`src/rtl/inst_loader.sv`:
```
// inst_loader: boot-time writer for the instruction memory.
//
// Takes a byte stream over a valid/ready handshake. The first byte of a load
// is a header N, the number of words that follow. The data bytes are packed
// into big-endian 32-bit words, and each word is written to the instruction
// RAM at byte address {count, 2'b00}, counting up from 0. The CPU is held in
// stall until a load completes successfully.
//
// Ports:
//   Clk, Rst_n            clock, asynchronous active-low reset
//   Start                 pulse that begins a load (honoured in IDLE/DONE/ERR)
//   ByteIn, ByteValid     stream byte and its valid flag
//   ByteReady             loader can accept a byte; transfer = ByteValid & ByteReady
//   WrEn, WrAddr, WrData  one-cycle word write to the instruction RAM
//   WordCount             words written so far in the current load
//   Busy, Done, Err       status: load running / last load ok / bad header
//   CpuHold               CPU stall, low only in DONE
module inst_loader #(
    parameter int DEPTH = 32,
    parameter int CNT_W = 6
) (
    input  logic             Clk,
    input  logic             Rst_n,
    input  logic             Start,
    input  logic [7:0]       ByteIn,
    input  logic             ByteValid,
    output logic             ByteReady,
    output logic             WrEn,
    output logic [31:0]      WrAddr,
    output logic [31:0]      WrData,
    output logic [CNT_W-1:0] WordCount,
    output logic             Busy,
    output logic             Done,
    output logic             Err,
    output logic             CpuHold
);

    typedef enum logic [2:0] {IDLE, HDR, DATA, WRITE, DONE, ERR} state_t;

    localparam logic [8:0] DEPTH_B = 9'(DEPTH);

    state_t           state, nxt;
    logic [1:0]       byte_idx;
    logic [CNT_W-1:0] n_words;
    logic [31:0]      word;
    logic             xfer;
    logic             hdr_bad;
    logic [CNT_W-1:0] count_inc;

    // ByteReady is a flop, so this AND never loops back into ByteReady.
    assign xfer      = ByteValid & ByteReady;
    assign hdr_bad   = (ByteIn == 8'd0) || ({1'b0, ByteIn} > DEPTH_B);
    assign count_inc = WordCount + CNT_W'(1);
    assign WrAddr    = 32'({WordCount, 2'b00});
    assign WrData    = word;

    always_comb begin
        nxt = state;
        case (state)
            IDLE, DONE, ERR: if (Start) nxt = HDR;
            HDR:             if (xfer) nxt = hdr_bad ? ERR : DATA;
            DATA:            if (xfer && byte_idx == 2'd3) nxt = WRITE;
            WRITE:           nxt = (count_inc == n_words) ? DONE : DATA;
            default:         nxt = IDLE;
        endcase
    end

    // Status outputs are registered from the next state, so each one is a
    // clean flop output that lines up with the state register.
    always_ff @(posedge Clk or negedge Rst_n) begin
        if (!Rst_n) begin
            state     <= IDLE;
            byte_idx  <= 2'd0;
            n_words   <= '0;
            word      <= 32'd0;
            WordCount <= '0;
            ByteReady <= 1'b0;
            WrEn      <= 1'b0;
            Busy      <= 1'b0;
            Done      <= 1'b0;
            Err       <= 1'b0;
            CpuHold   <= 1'b1;
        end else begin
            state     <= nxt;
            ByteReady <= (nxt == HDR) || (nxt == DATA);
            WrEn      <= (nxt == WRITE);
            Busy      <= (nxt == HDR) || (nxt == DATA) || (nxt == WRITE);
            Done      <= (nxt == DONE);
            Err       <= (nxt == ERR);
            CpuHold   <= (nxt != DONE);
            case (state)
                IDLE, DONE, ERR: begin
                    if (Start) begin
                        WordCount <= '0;
                        byte_idx  <= 2'd0;
                    end
                end
                HDR: begin
                    // Only meaningful when the header is valid, which
                    // guarantees it fits in CNT_W bits.
                    if (xfer) n_words <= CNT_W'(ByteIn);
                end
                DATA: begin
                    // Shift left: the first byte ends up in [31:24].
                    if (xfer) begin
                        word     <= {word[23:0], ByteIn};
                        byte_idx <= byte_idx + 2'd1;
                    end
                end
                WRITE: WordCount <= count_inc;
                default: ;
            endcase
        end
    end

endmodule

```
`config.mk`:
```
export PLATFORM = asap7
export DESIGN_NAME = inst_loader
export DESIGN_NICKNAME = d
export VERILOG_FILES = /design/src/rtl/inst_loader.sv
export SDC_FILE = /design/constraint.sdc
export NUM_CORES = 1
export LEC_CHECK = 0
export BUFFER_PORTS_ARGS = -buffer_cell BUFx2_ASAP7_75t_R
export CAP_MARGIN = 20
export CELL_PAD_IN_SITES_DETAIL_PLACEMENT = 1
export CELL_PAD_IN_SITES_GLOBAL_PLACEMENT = 2
export CORE_MARGIN = 0.5
export CORE_UTILIZATION = 31
export CORNER = BC
export DETAILED_ROUTE_END_ITERATION = 10
export PLACE_DENSITY_LB_ADDON = 0.1
export SLEW_MARGIN = 20
export SYNTH_ARGS = -nofsm -noshare
export SYNTH_HDL_FRONTEND = slang
export SYNTH_SLANG_ARGS = --single-unit
```
`constraint.sdc`:
```
# times in ps, capacitances in fF
create_clock -name Clk -period 170 [get_ports Clk]
set_input_delay 34 -clock Clk [delete_from_list [all_inputs] [get_ports Clk]]
set_output_delay 34 -clock Clk [all_outputs]
set_load 3 [all_outputs]
```
== Yosys cells after proc, flatten, opt, wreduce, memory -nomap -nowiden ==
Index checks and enable logic that the tools add are counted.

* Bitwise logic cells: 1
* Add/subtract/negate cells: 2
* Multiplexer cells: 11
* Reduce and logical (&&, ||, !) cells: 13
* Equality and inequality tests: 15
* $lt $le $gt $ge: 1

{| class="wikitable"
|+ Operators with widths
! cell !! count
|-
| 3-bit 2-to-1 mux || 5
|-
| 3-bit by 2-bit equality test with 1-bit output (second input constant) || 4
|-
| 3-bit equality test (second input constant) || 4
|-
| 3-bit case mux with 4 select lines || 1
|-
| 6-bit case mux with 2 select lines || 1
|-
| 8-bit by 6-bit greater-than comparator with 1-bit output (second input constant) || 1
|-
| 8-bit zero test || 1
|-
| 6-bit by 1-bit adder with 6-bit output (second input constant) || 1
|-
| 3-bit by 1-bit equality test with 1-bit output (second input constant) || 2
|-
| 6-bit equality test || 1
|-
| 6-bit 2-to-1 mux || 1
|-
| 2-bit AND reduction || 3
|-
| 2-bit 2-to-1 mux || 2
|-
| 2-bit != test (second input constant) || 2
|-
| 2-bit case mux with 2 select lines || 1
|-
| 2-bit nonzero test || 2
|-
| 3-bit zero test || 1
|-
| 1-bit logical OR || 3
|-
| 3-bit != test (second input constant) || 1
|-
| 3-bit AND reduction || 1
|-
| 3-bit OR reduction || 1
|-
| 2-bit by 1-bit adder with 2-bit output (second input constant) || 1
|-
| 2-bit equality test (second input constant) || 1
|-
| 1-bit bitwise AND || 1
|-
| 1-bit logical AND || 1
|}

* Register bits after elaboration: 55

== Longest topological paths before layout ==
Gate-level depths: netlist (run 1).

* Depth after elaboration: 8
* Depth in mapped cells: 7
* Mapped depth without buffers: 5

== Worst setup path after synthesis (run 1) ==
No wires, ideal clock.

* Path type: flip-flop to flip-flop
* Start: reg WordCount[0]
* End: reg ByteReady
* Slack: -18.2 ps
* Buffers on the path: 1
* Clock period less this slack: 188.2 ps
* Cell stages (with the launch flop): 7
* Arrival: 173.3 ps
* Cells stage by stage: DFFASRHQNx1 BUFx6f OR5x1 XNOR2x1 OR3x1 AO211x2 AND4x2

* Longest elaborated chain between the ends: 6
* Elaborated cells between the ends (all ways): 7
* Those cells by class: add/sub: 1; eq/ne: 3; mux: 2; reduce/logical: 1

{| class="wikitable"
|+ Ends and longest elaborated chain
! what !! RTL line !! text
|-
| start, declared || 31 || <nowiki>output logic [CNT_W-1:0] WordCount,</nowiki>
|-
| start signal, assigned || 110 || <nowiki>WRITE: WordCount <= count_inc;</nowiki>
|-
| 6-bit by 1-bit adder with 6-bit output * || 53 || <nowiki>assign count_inc = WordCount + CNT_W'(1);</nowiki>
|-
| 6-bit equality test * || 63 || <nowiki>WRITE: nxt = (count_inc == n_words) ? DONE : DATA;</nowiki>
|-
| 3-bit 2-to-1 mux * || 63 ||
|-
| 3-bit case mux with 4 select lines * || 59 || <nowiki>case (state)</nowiki>
|-
| 3-bit by 1-bit equality test with 1-bit output or 3-bit by 2-bit equality test with 1-bit output (tied branches) || 85 || <nowiki>ByteReady <= (nxt == HDR) || (nxt == DATA);</nowiki>
|-
| 1-bit logical OR * || 85 ||
|-
| end signal, assigned || 85 ||
|-
| end, declared || 27 || <nowiki>output logic ByteReady,</nowiki>
|}

Mark *: on every way between the ends. The rest lies on a longest branch, timed or not.
A chain may end at the register's enable or synchronous reset.

== Final worst setup path (run 1) ==
* Start: reg WordCount[1]
* End: reg ByteReady

The elaborated chain is that of the path after synthesis.

==> impl_metrics.toml, run 1 <==
[timing]
max-slew-margin-rel_pct = 82.3
setup_slack_of_the_critical_path_after_layout_ps = -20.2
fin_crit_sh_pct = 112
drv_slew = 0
tns_ps = -256
setup_violations = 42
hold_viol = 0
fin_skew_ps = 3.23
grt_setup_unrepaired = "yes"
final.min_clock_period_ps = 190
max_freq_ghz = 5.26
worst-slew-pin-transition_ps = 56.7

[floorplanning]
die_area_um2 = 160
floorplan.io_pins = 88
chipHeight_um = 12.6
dieWidth_um = 12.6
num_rows = 42
floorplan.initialDensity_pct = 32.0
design.core.area_um2 = 131

[clocking]
tritoncts = "built"
cts_max_level = 2
cts.reportedPaths.clkPinSlew_ps = 21
clock_tree.root_cell = "BUFx4_ASAP7_75t_R"
clock-sinks = 55
ctsLongestPathBuffers = 2
worst_skew_pair_latency_ps = 45
cts-buffers-inserted = 5

[placed_design]
numPortBuffers = 61
sum_of_net_half_perimeters_after_detailed_placement_um = 644
dp.cells = 533
gpl.final_weighted_congestion = 0.515

[detailed_routing]
final_antenna_net_count = 0
first_pass_iters = 3
postRouteWirelength_um = 876
remaining_drc_errors = 0
drt_iter0_drc = 59
vias_per_cell = 5.39
routed_wire_length_per_instance_um = 1.55
routed-via-count = 3039

[logic_synthesis]
mean_instance_size_in_the_synthesized_netlist_um2 = 0.137
dominant_combinational_cell_family_by_area_after_synthesis = "simple AND/OR/NAND/NOR gates"
postSynth.topFlopCell = "DFFASRHQNx1_ASAP7_75t_R"
post_synthesis_compound_gate_area_fraction_pct = 15.6
yosysUniqueCellTypes = 32
synth-adder-area-share_pct = 0
yosys.area_share.xor_xnor_pct = 3.47
fraction_of_the_yosys_area_taken_by_sequential_cells_pct = 49.7
yosysWarnings = 1
synthCells = 306
asyncSetResetFlopFracSynth_pct = 100
synth_simple_gate_area_share_pct = 17.3
total_standard_cell_area_after_synthesis_um2 = 42.0
seq_cells_post_synth = 55

[min_path]
min-delay-path-class = "input pin to async pin"

[global_routing]
grt.m4_usage_pct = 2.04
grt_start_max_net_pins = 44
grt_pass1_vias = 3067
globalRoutem3Util_pct = 14.0
track_usage_pct = 6.89
grt_most_used_layer = "M2"
grt.overflow.total = 0
wire_length_of_the_first_global_routing_pass_um = 1410
grt_use_m2_pct = 15.0

[run]
cap_violations = 0

[power_and_ir_drop]
power.total_uw = 2690
power.leakage_uw = 0.0379
p_per_area_nw_per_um2 = 44500
power.ir.vdd_worst_mv = 13.0

[critical_path]
critical_path.n_buffers_inverters = 1
cp-end-kind = "flip-flop"
critical_path.max_fanout = 5
critPathKind = "flip-flop to flip-flop"
cp_data_required_time_ps = 203
cp_cell_sequence = "BUFx3 > OR4x1 > XNOR2x2 > OR3x1 > AO211x2 > AND4x2"
slowest_delay_ps = 45
crit_path_start_kind = "flip-flop"
crit_arrival_ps = 223
timing.critical_path.slowest_stage_cell = "DFFASRHQNx1_ASAP7_75t_R"
worst_path_dominant_cell_family = "simple AND/OR/NAND/NOR gates"

[cells_and_area]
final-instance-count-excl-fill = 564
flow.area_growth_from_synthesis_pct = 44.0
drive_above_1_share_pct = 48.3
design.final.nets = 491
antenna-diode-count = 0

[outcome]
status = "complete, but fails checks"
failed_checks = "setup timing"
through the flow:
step                hold WS [ps]  utilization [%]  setup slack (ps)  instance area [um2]
floorplan                   8.21                -             -16.1                 45.8
global placement            40.5             41.0             -13.2                 53.7
detailed placement          40.4             41.0             -16.0                 53.7
CTS                         2.41             44.7             -20.8                 58.6
global route                1.54             46.1             -24.0                 60.5
finish                      2.68             46.1             -20.2                 60.5
final timing paths:
check | from | end | slack, ps | depth (start not counted)
min in group Clk | ByteIn[5] | WrData[5]$_DFFE_PN0P_ | 4 | 2
worst max register to register | WordCount[1]$_DFFE_PN0P_ | ByteReady$_DFF_PN0_ | -20 | 6
worst max-delay path | WordCount[1]$_DFFE_PN0P_ | ByteReady$_DFF_PN0_ | -20 | 6
worst min register to register | WrData[29]$_DFFE_PN0P_ | WrData[29]$_DFFE_PN0P_ | 49 | 2
max in group asynchronous | Rst_n | WrData[22]$_DFFE_PN0P_ | 113 | 3
worst min-delay path | Rst_n | WordCount[3]$_DFFE_PN0P_ | 3 | 2
synth_stat cells (5+ instances only):
| cell type | count | area share, % |
|---|---|---|
| OAI21x1_ASAP7_75t_R | 5 | 1.4 |
| OR3x1_ASAP7_75t_R | 10 | 2.1 |
| INVx1_ASAP7_75t_R | 53 | 5.5 |
| AND2x2_ASAP7_75t_R | 9 | 1.9 |
| DFFASRHQNx1_ASAP7_75t_R | 55 | 50 |
| NAND2x1_ASAP7_75t_R | 36 | 7.5 |
| BUFx3_ASAP7_75t_R | 5 | 1.0 |
| AND3x1_ASAP7_75t_R | 7 | 1.5 |
| BUFx2_ASAP7_75t_R | 37 | 6.4 |
| AO21x1_ASAP7_75t_R | 17 | 3.5 |
| OA21x2_ASAP7_75t_R | 35 | 8.5 |
where the power goes:
group          switching (uW)  internal, uW  leakage [uW]
registers                 163           744       0.00627
clock network             164           106      0.000663
logic                     677           839        0.0310
sequential cells by signal (all words and copies together) (netlist names):
register and count:
Done 1, state 3, WordCount 6, Err 1, WrData 32, CpuHold 1, n_words 6, WrEn 1
byte_idx 2, ByteReady 1, Busy 1
cell type report:
class	count	area [um2]
Clock buffer	6	0.685
Clock inverter	2	0.175
Fill cell	887	70.6
Inverter	54	2.55
Multi-Input combinational cell	151	17.2
Sequential cell	55	20.8
Tap cell	84	2.45
Tie cell	81	3.54
Timing Repair Buffer	131	13.0
routing by layer:
layer	up-vias	wire length, um	share of wire (%)
M1	1194	-	-
M6	0	0	0
M3	134	426	49
M4	53	45	5.1
M7	-	0	0
M2	1658	370	42
M5	0	33	3.8
cell families (layout without fill, tap and decap cells):
kind of cell,after synthesis,after routing
XOR/XNOR,9,9
AO/OA/AOI/OAI,63,63
other,2,81
AND/OR/NAND/NOR,79,79
buffers and inverters,98,193
flip-flops,55,55
layout by cell type, fill, tap and decap left out, types with 2 or more instances in the layout:
cell                     instances
BUFx2_ASAP7_75t_R               54
NAND2x2_ASAP7_75t_R             23
BUFx12f_ASAP7_75t_R              3
TIEHIx1_ASAP7_75t_R             55
XOR2x2_ASAP7_75t_R               4
OAI21x1_ASAP7_75t_R              5
NAND2x1_ASAP7_75t_R             13
OR4x1_ASAP7_75t_R                4
AND2x2_ASAP7_75t_R               2
INVx1_ASAP7_75t_R               46
TIELOx1_ASAP7_75t_R             26
DFFASRHQNx1_ASAP7_75t_R         55
BUFx4_ASAP7_75t_R                5
AND3x1_ASAP7_75t_R               6
AO21x1_ASAP7_75t_R              16
BUFx3_ASAP7_75t_R               48
OA21x2_ASAP7_75t_R              35
INVx3_ASAP7_75t_R                4
OR2x2_ASAP7_75t_R                2
AO22x1_ASAP7_75t_R               2
AND2x4_ASAP7_75t_R               7
INVx2_ASAP7_75t_R                4
XNOR2x2_ASAP7_75t_R              4
OR3x1_ASAP7_75t_R               10
OR5x1_ASAP7_75t_R                2
BUFx6f_ASAP7_75t_R              24
NOR2x1_ASAP7_75t_R               2
what timing repair did:
item,4_1_cts,5_1_grt
pin swaps,11,5
hold buffers,3,0
endpoints found under the hold margin,14,0
gates resized for setup,69,28
setup buffers,13,4
endpoints found under the setup margin,50,59
gates cloned,3,2
No activity file was read; power rests on OpenSTA's default activity.
==> run 2, diff against run 1 <==
==> constraint.sdc (replaced) <==
# times in ps, capacitances in fF
create_clock -name Clk -period 170 [get_ports Clk]
set_input_delay 25.5 -clock Clk [delete_from_list [all_inputs] [get_ports Clk]]
set_output_delay 25.5 -clock Clk [all_outputs]
set_load 3 [all_outputs]
==> impl_metrics.toml, run 2 (synthesis results as in run 1) <==
[critical_path]
regToRegSetupSlack_ps = -21
cp_cell_sequence = "OR4x1 > XNOR2x2 > OR3x1 > AO211x2 > AND4x2"
r2r-start = "WordCount[2]$_DFFE_PN0P_"
slowest_delay_ps = 55
cp_data_required_time_ps = 201
cp-end-kind = "flip-flop"
timing.critical_path.depth = 5
worst_path_dominant_cell_family = "simple AND/OR/NAND/NOR gates"
worstRegToRegCells = 5
critical_path.max_fanout = 5
timing.critical_path.slowest_stage_cell = "DFFASRHQNx1_ASAP7_75t_R"
critical_path.n_buffers_inverters = 0
crit_arrival_ps = 222
setup.worst_path.start = "WordCount[2]$_DFFE_PN0P_"
crit_path_start_kind = "flip-flop"
critPathKind = "flip-flop to flip-flop"

[timing]
tns_ps = -274
fin_skew_ps = 3.85
final.min_clock_period_ps = 191
setup_slack_of_the_critical_path_after_layout_ps = -21.3
grt_setup_unrepaired = "yes"
setup_violations = 45
max-slew-margin-rel_pct = 82.7
max_freq_ghz = 5.23
hold_viol = 0
drv_slew = 0
worst-slew-pin-transition_ps = 55.3
fin_crit_sh_pct = 113

[detailed_routing]
first_pass_iters = 2
remaining_drc_errors = 0
vias_per_cell = 5.37
routed-via-count = 3030
final_antenna_net_count = 0
postRouteWirelength_um = 880
drt_iter0_drc = 17
routed_wire_length_per_instance_um = 1.56

[global_routing]
grt.overflow.total = 0
grt_start_max_net_pins = 22
wire_length_of_the_first_global_routing_pass_um = 1400
track_usage_pct = 6.77
grt_pass1_vias = 2986

[min_path]
instance_count_along_the_most_critical_hold_path = 3
hold_path.startpoint = "ByteIn[3]"
min-delay-path-class = "input pin to flip-flop"

[clocking]
clock-sinks = 55
clock_tree.root_cell = "BUFx4_ASAP7_75t_R"
cts-buffers-inserted = 5
ctsLongestPathBuffers = 2
cts_max_level = 2
tritoncts = "built"
cts.reportedPaths.clkPinSlew_ps = 23
worst_skew_pair_latency_ps = 45

[cells_and_area]
drive_above_1_share_pct = 47.7
final-instance-count-excl-fill = 564
antenna-diode-count = 0
flow.area_growth_from_synthesis_pct = 41.6
mostFrequentLayoutCell = "BUFx2_ASAP7_75t_R"
design.final.nets = 492
largest_register_ff_count = 32
mostFrequentLayoutCells = "BUFx2_ASAP7_75t_R (59), DFFASRHQNx1_ASAP7_75t_R (55), TIEHIx1_ASAP7_75t_R (55)"

[floorplanning]
num_rows = 42
design.core.area_um2 = 131
dieWidth_um = 12.6
die_area_um2 = 160
chipHeight_um = 12.6
floorplan.io_pins = 88
floorplan.initialDensity_pct = 32.0

[placed_design]
numPortBuffers = 61
dp.cells = 532
sum_of_net_half_perimeters_after_detailed_placement_um = 656
place_ws_ps = -16.4
gpl.final_weighted_congestion = 0.515

[outcome]
failed_checks = "setup timing"
status = "complete, but fails checks"

[power_and_ir_drop]
p_per_area_nw_per_um2 = 44700
power.ir.vdd_worst_mv = 11.3
power.leakage_uw = 0.0358
power.total_uw = 2650

[run]
cap_violations = 0
[run 2: cell types whose count changed in the layout (fill, tap and decap cells not counted), moves of 2 or more]
| cell | change |
|---|---|
| BUFx3_ASAP7_75t_R | +2 |
| BUFx2_ASAP7_75t_R | +5 |
| BUFx12f_ASAP7_75t_R | -2 |
| BUFx6f_ASAP7_75t_R | -3 |
[run 2: what timing repair did]
action	4_1_cts	5_1_grt
hold endpoints to repair	21	0
setup buffers	6	9
hold buffers	6	0
cloned	0	5
pin swaps	6	8
gates resized for setup	34	50
endpoints found under the setup margin	47	55
[run 2: path summary, 6_finish.rpt]
path	endpoint
min in group asynchronous	state[2]$_DFF_PN0_
max in group asynchronous	WrData[26]$_DFFE_PN0P_
worst min register to register	WrData[24]$_DFFE_PN0P_
worst max-delay path	ByteReady$_DFF_PN0_
worst min-delay path	WrData[3]$_DFFE_PN0P_
worst max register to register	ByteReady$_DFF_PN0_
[run 2: power by group]
part | switching [uW] | internal [uW] | total [uW]
registers | 172 | 744 | 916
logic | 662 | 804 | 1470
clock network | 157 | 116 | 273
[run 2: stage by stage]
step	hold slack [ps]	instance area [um2]	util, %
floorplan	-0.292	45.8	-
global placement	37.8	53.1	40.6
detailed placement	37.7	53.1	40.6
CTS	2.55	55.9	42.7
global route	1.32	59.4	45.4
finish	3.57	59.4	45.4
[run 2: layout make-up]
type	count	area [um2]
inverters	54	2.54
repair buffers	131	12.0
clock buffers	6	0.744
flip-flops and latches	55	20.8
clock inverters	1	0.102
multi-input cells	152	17.2
fillers	901	71.6
well taps	84	2.45
tie cells	81	3.54
[run 2: per-layer routing]
metal | track usage [%] | wire, um | share of wire, % | vias to the layer above
M7 | 0 | 0 | 0 | -
M3 | 13.7 | 434 | 49 | 136
M6 | 0 | 0 | 0 | 0
M5 | 2.05 | 27 | 3.1 | 0
M4 | 2.04 | 48 | 5.5 | 54
M1 | - | - | - | 1199
M2 | 15.3 | 368 | 42 | 1641
[run 2: worst min-delay path, stage by stage]
cell and delay (ps):
BUFx2_ASAP7_75t_R 11, BUFx3_ASAP7_75t_R 12, AO21x1_ASAP7_75t_R 14
==> run 3, diff against run 2 <==
==> constraint.sdc (replaced) <==
# times in ps, capacitances in fF
create_clock -name Clk -period 160 [get_ports Clk]
set_input_delay 24 -clock Clk [delete_from_list [all_inputs] [get_ports Clk]]
set_output_delay 24 -clock Clk [all_outputs]
set_load 3 [all_outputs]
==> impl_metrics.toml, run 3 (synthesis results as in run 1) <==
[outcome]
status = "complete, but fails checks"
failed_checks = "setup timing"

[placed_design]
place_ws_ps = -28.1
gpl.final_weighted_congestion = 0.509
numPortBuffers = 61
sum_of_net_half_perimeters_after_detailed_placement_um = 671

[clocking]
ctsLongestPathBuffers = 2
cts_max_level = 2
cts.reportedPaths.clkPinSlew_ps = 25
clock-sinks = 55
cts-buffers-inserted = 5
clock_tree.root_cell = "BUFx4_ASAP7_75t_R"
tritoncts = "built"
worst_skew_pair_latency_ps = 47

[floorplanning]
num_rows = 42
design.core.area_um2 = 131
die_area_um2 = 160
floorplan.initialDensity_pct = 32.0
dieWidth_um = 12.6
floorplan.io_pins = 88
chipHeight_um = 12.6

[detailed_routing]
drt_iter0_drc = 54
final_antenna_net_count = 0
first_pass_iters = 3
vias_per_cell = 5.55
routed-via-count = 3173
remaining_drc_errors = 0
routed_wire_length_per_instance_um = 1.62
postRouteWirelength_um = 929

[global_routing]
grt_pass1_vias = 3198
wire_length_of_the_first_global_routing_pass_um = 1530
grt_start_max_net_pins = 20
grt_use_m2_pct = 16.6
grt_most_used_layer = "M2"
grt.overflow.total = 0
track_usage_pct = 7.45
grt.m4_usage_pct = 2.16
globalRoutem3Util_pct = 15.5

[timing]
grt_setup_unrepaired = "yes"
fin_skew_ps = 5.04
setup_slack_of_the_critical_path_after_layout_ps = -30.2
worst-slew-pin-transition_ps = 37.9
max-slew-margin-rel_pct = 88.2
final.min_clock_period_ps = 190
drv_slew = 0
hold_viol = 0
setup_violations = 60
tns_ps = -865
max_freq_ghz = 5.26
fin_crit_sh_pct = 119

[critical_path]
critPathKind = "flip-flop to flip-flop"
r2r-start = "WordCount[2]$_DFFE_PN0P_"
critical_path.max_fanout = 5
crit-reg2reg-capture = "ByteReady$_DFF_PN0_"
cp-end-kind = "flip-flop"
worstRegToRegCells = 5
cp_data_required_time_ps = 193
crit_arrival_ps = 223
regToRegSetupSlack_ps = -30
crit_path_start_kind = "flip-flop"

[power_and_ir_drop]
power.total_uw = 2930
power.leakage_uw = 0.0405
p_per_area_nw_per_um2 = 47100
power.ir.vdd_worst_mv = 8.67

[min_path]
hold_path.startpoint = "ByteIn[4]"
instance_count_along_the_most_critical_hold_path = 3
hold_path_end = "WrData[4]$_DFFE_PN0P_"
min-delay-path-class = "input pin to flip-flop"

[cells_and_area]
drive_above_1_share_pct = 51.2
mostFrequentLayoutCell = "BUFx2_ASAP7_75t_R"
fillerInstances = 900
design.final.nets = 499
antenna-diode-count = 0
mostFrequentLayoutCells = "BUFx2_ASAP7_75t_R (57), DFFASRHQNx1_ASAP7_75t_R (55), TIEHIx1_ASAP7_75t_R (55)"
flow.area_growth_from_synthesis_pct = 48.0
largest_register_ff_count = 32

[run]
cap_violations = 0
## run 3: worst max path at each step
stage,startpoint,slack [ps],cells past startpoint,end
5_1_grt,WordCount[2]$_DFFE_PN0P_,-36,5,ByteReady$_DFF_PN0_
3_3_place_gp,WordCount[2]$_DFFE_PN0P_,-25,5,ByteReady$_DFF_PN0_
6_report,WordCount[2]$_DFFE_PN0P_,-30,5,ByteReady$_DFF_PN0_
3_5_place_dp,WordCount[2]$_DFFE_PN0P_,-28,5,ByteReady$_DFF_PN0_
2_1_floorplan,WordCount[0]$_DFFE_PN0P_,-26,6,ByteReady$_DFF_PN0_
4_1_cts,WordCount[2]$_DFFE_PN0P_,-30,5,ByteReady$_DFF_PN0_
## run 3: critical path: stages (launching register included)
cell and delay, ps:
DFFASRHQNx1_ASAP7_75t_R 56, OR4x1_ASAP7_75t_R 34, XNOR2x2_ASAP7_75t_R 22, OR3x1_ASAP7_75t_R 14, AO211x2_ASAP7_75t_R 24, AND4x2_ASAP7_75t_R 26
## run 3: layout make-up
cell class,count,area (um2),share of cell area (%)
inverter,54,2.62,4.22
sequential,55,20.8,33.5
timing repair buffer,139,13.9,22.4
tap,84,2.45,3.94
clock inverter,2,0.190,0.305
multi-input combinational,151,17.9,28.8
clock buffer,6,0.685,1.10
tie,81,3.54,5.70
## run 3: report_power, final
part           internal, uW  switching (uW)
logic                   919             741
clock network           113             178
registers               791             183
## run 3: per-layer routing
layer,share of wire [%],wire [um]
M2,40,374
M3,51,471
M4,5.7,53
M5,3.2,30
M6,0,0
M7,0,0
## run 3: repair_timing
| item | in CTS | in global routing |
|---|---|---|
| hold buffers | 7 | 0 |
| resized for setup | 95 | 13 |
| gates cloned | 6 | 0 |
| setup buffers | 14 | 4 |
| pin swaps | 10 | 12 |
| endpoints found under the setup margin | 62 | 69 |
| endpoints found under the hold margin | 14 | 0 |
## run 3: stage by stage
step	hold slack, ps	std cells	utilization, %	instance area, um2
after global placement	31.7	535	41.3	54.1
after floorplan	-1.79	385	-	46.4
after detailed placement	32.1	535	41.3	54.1
final	1.46	572	47.4	62.2
after CTS	0.754	570	46.6	61.1
after global routing	0.0393	572	47.4	62.2
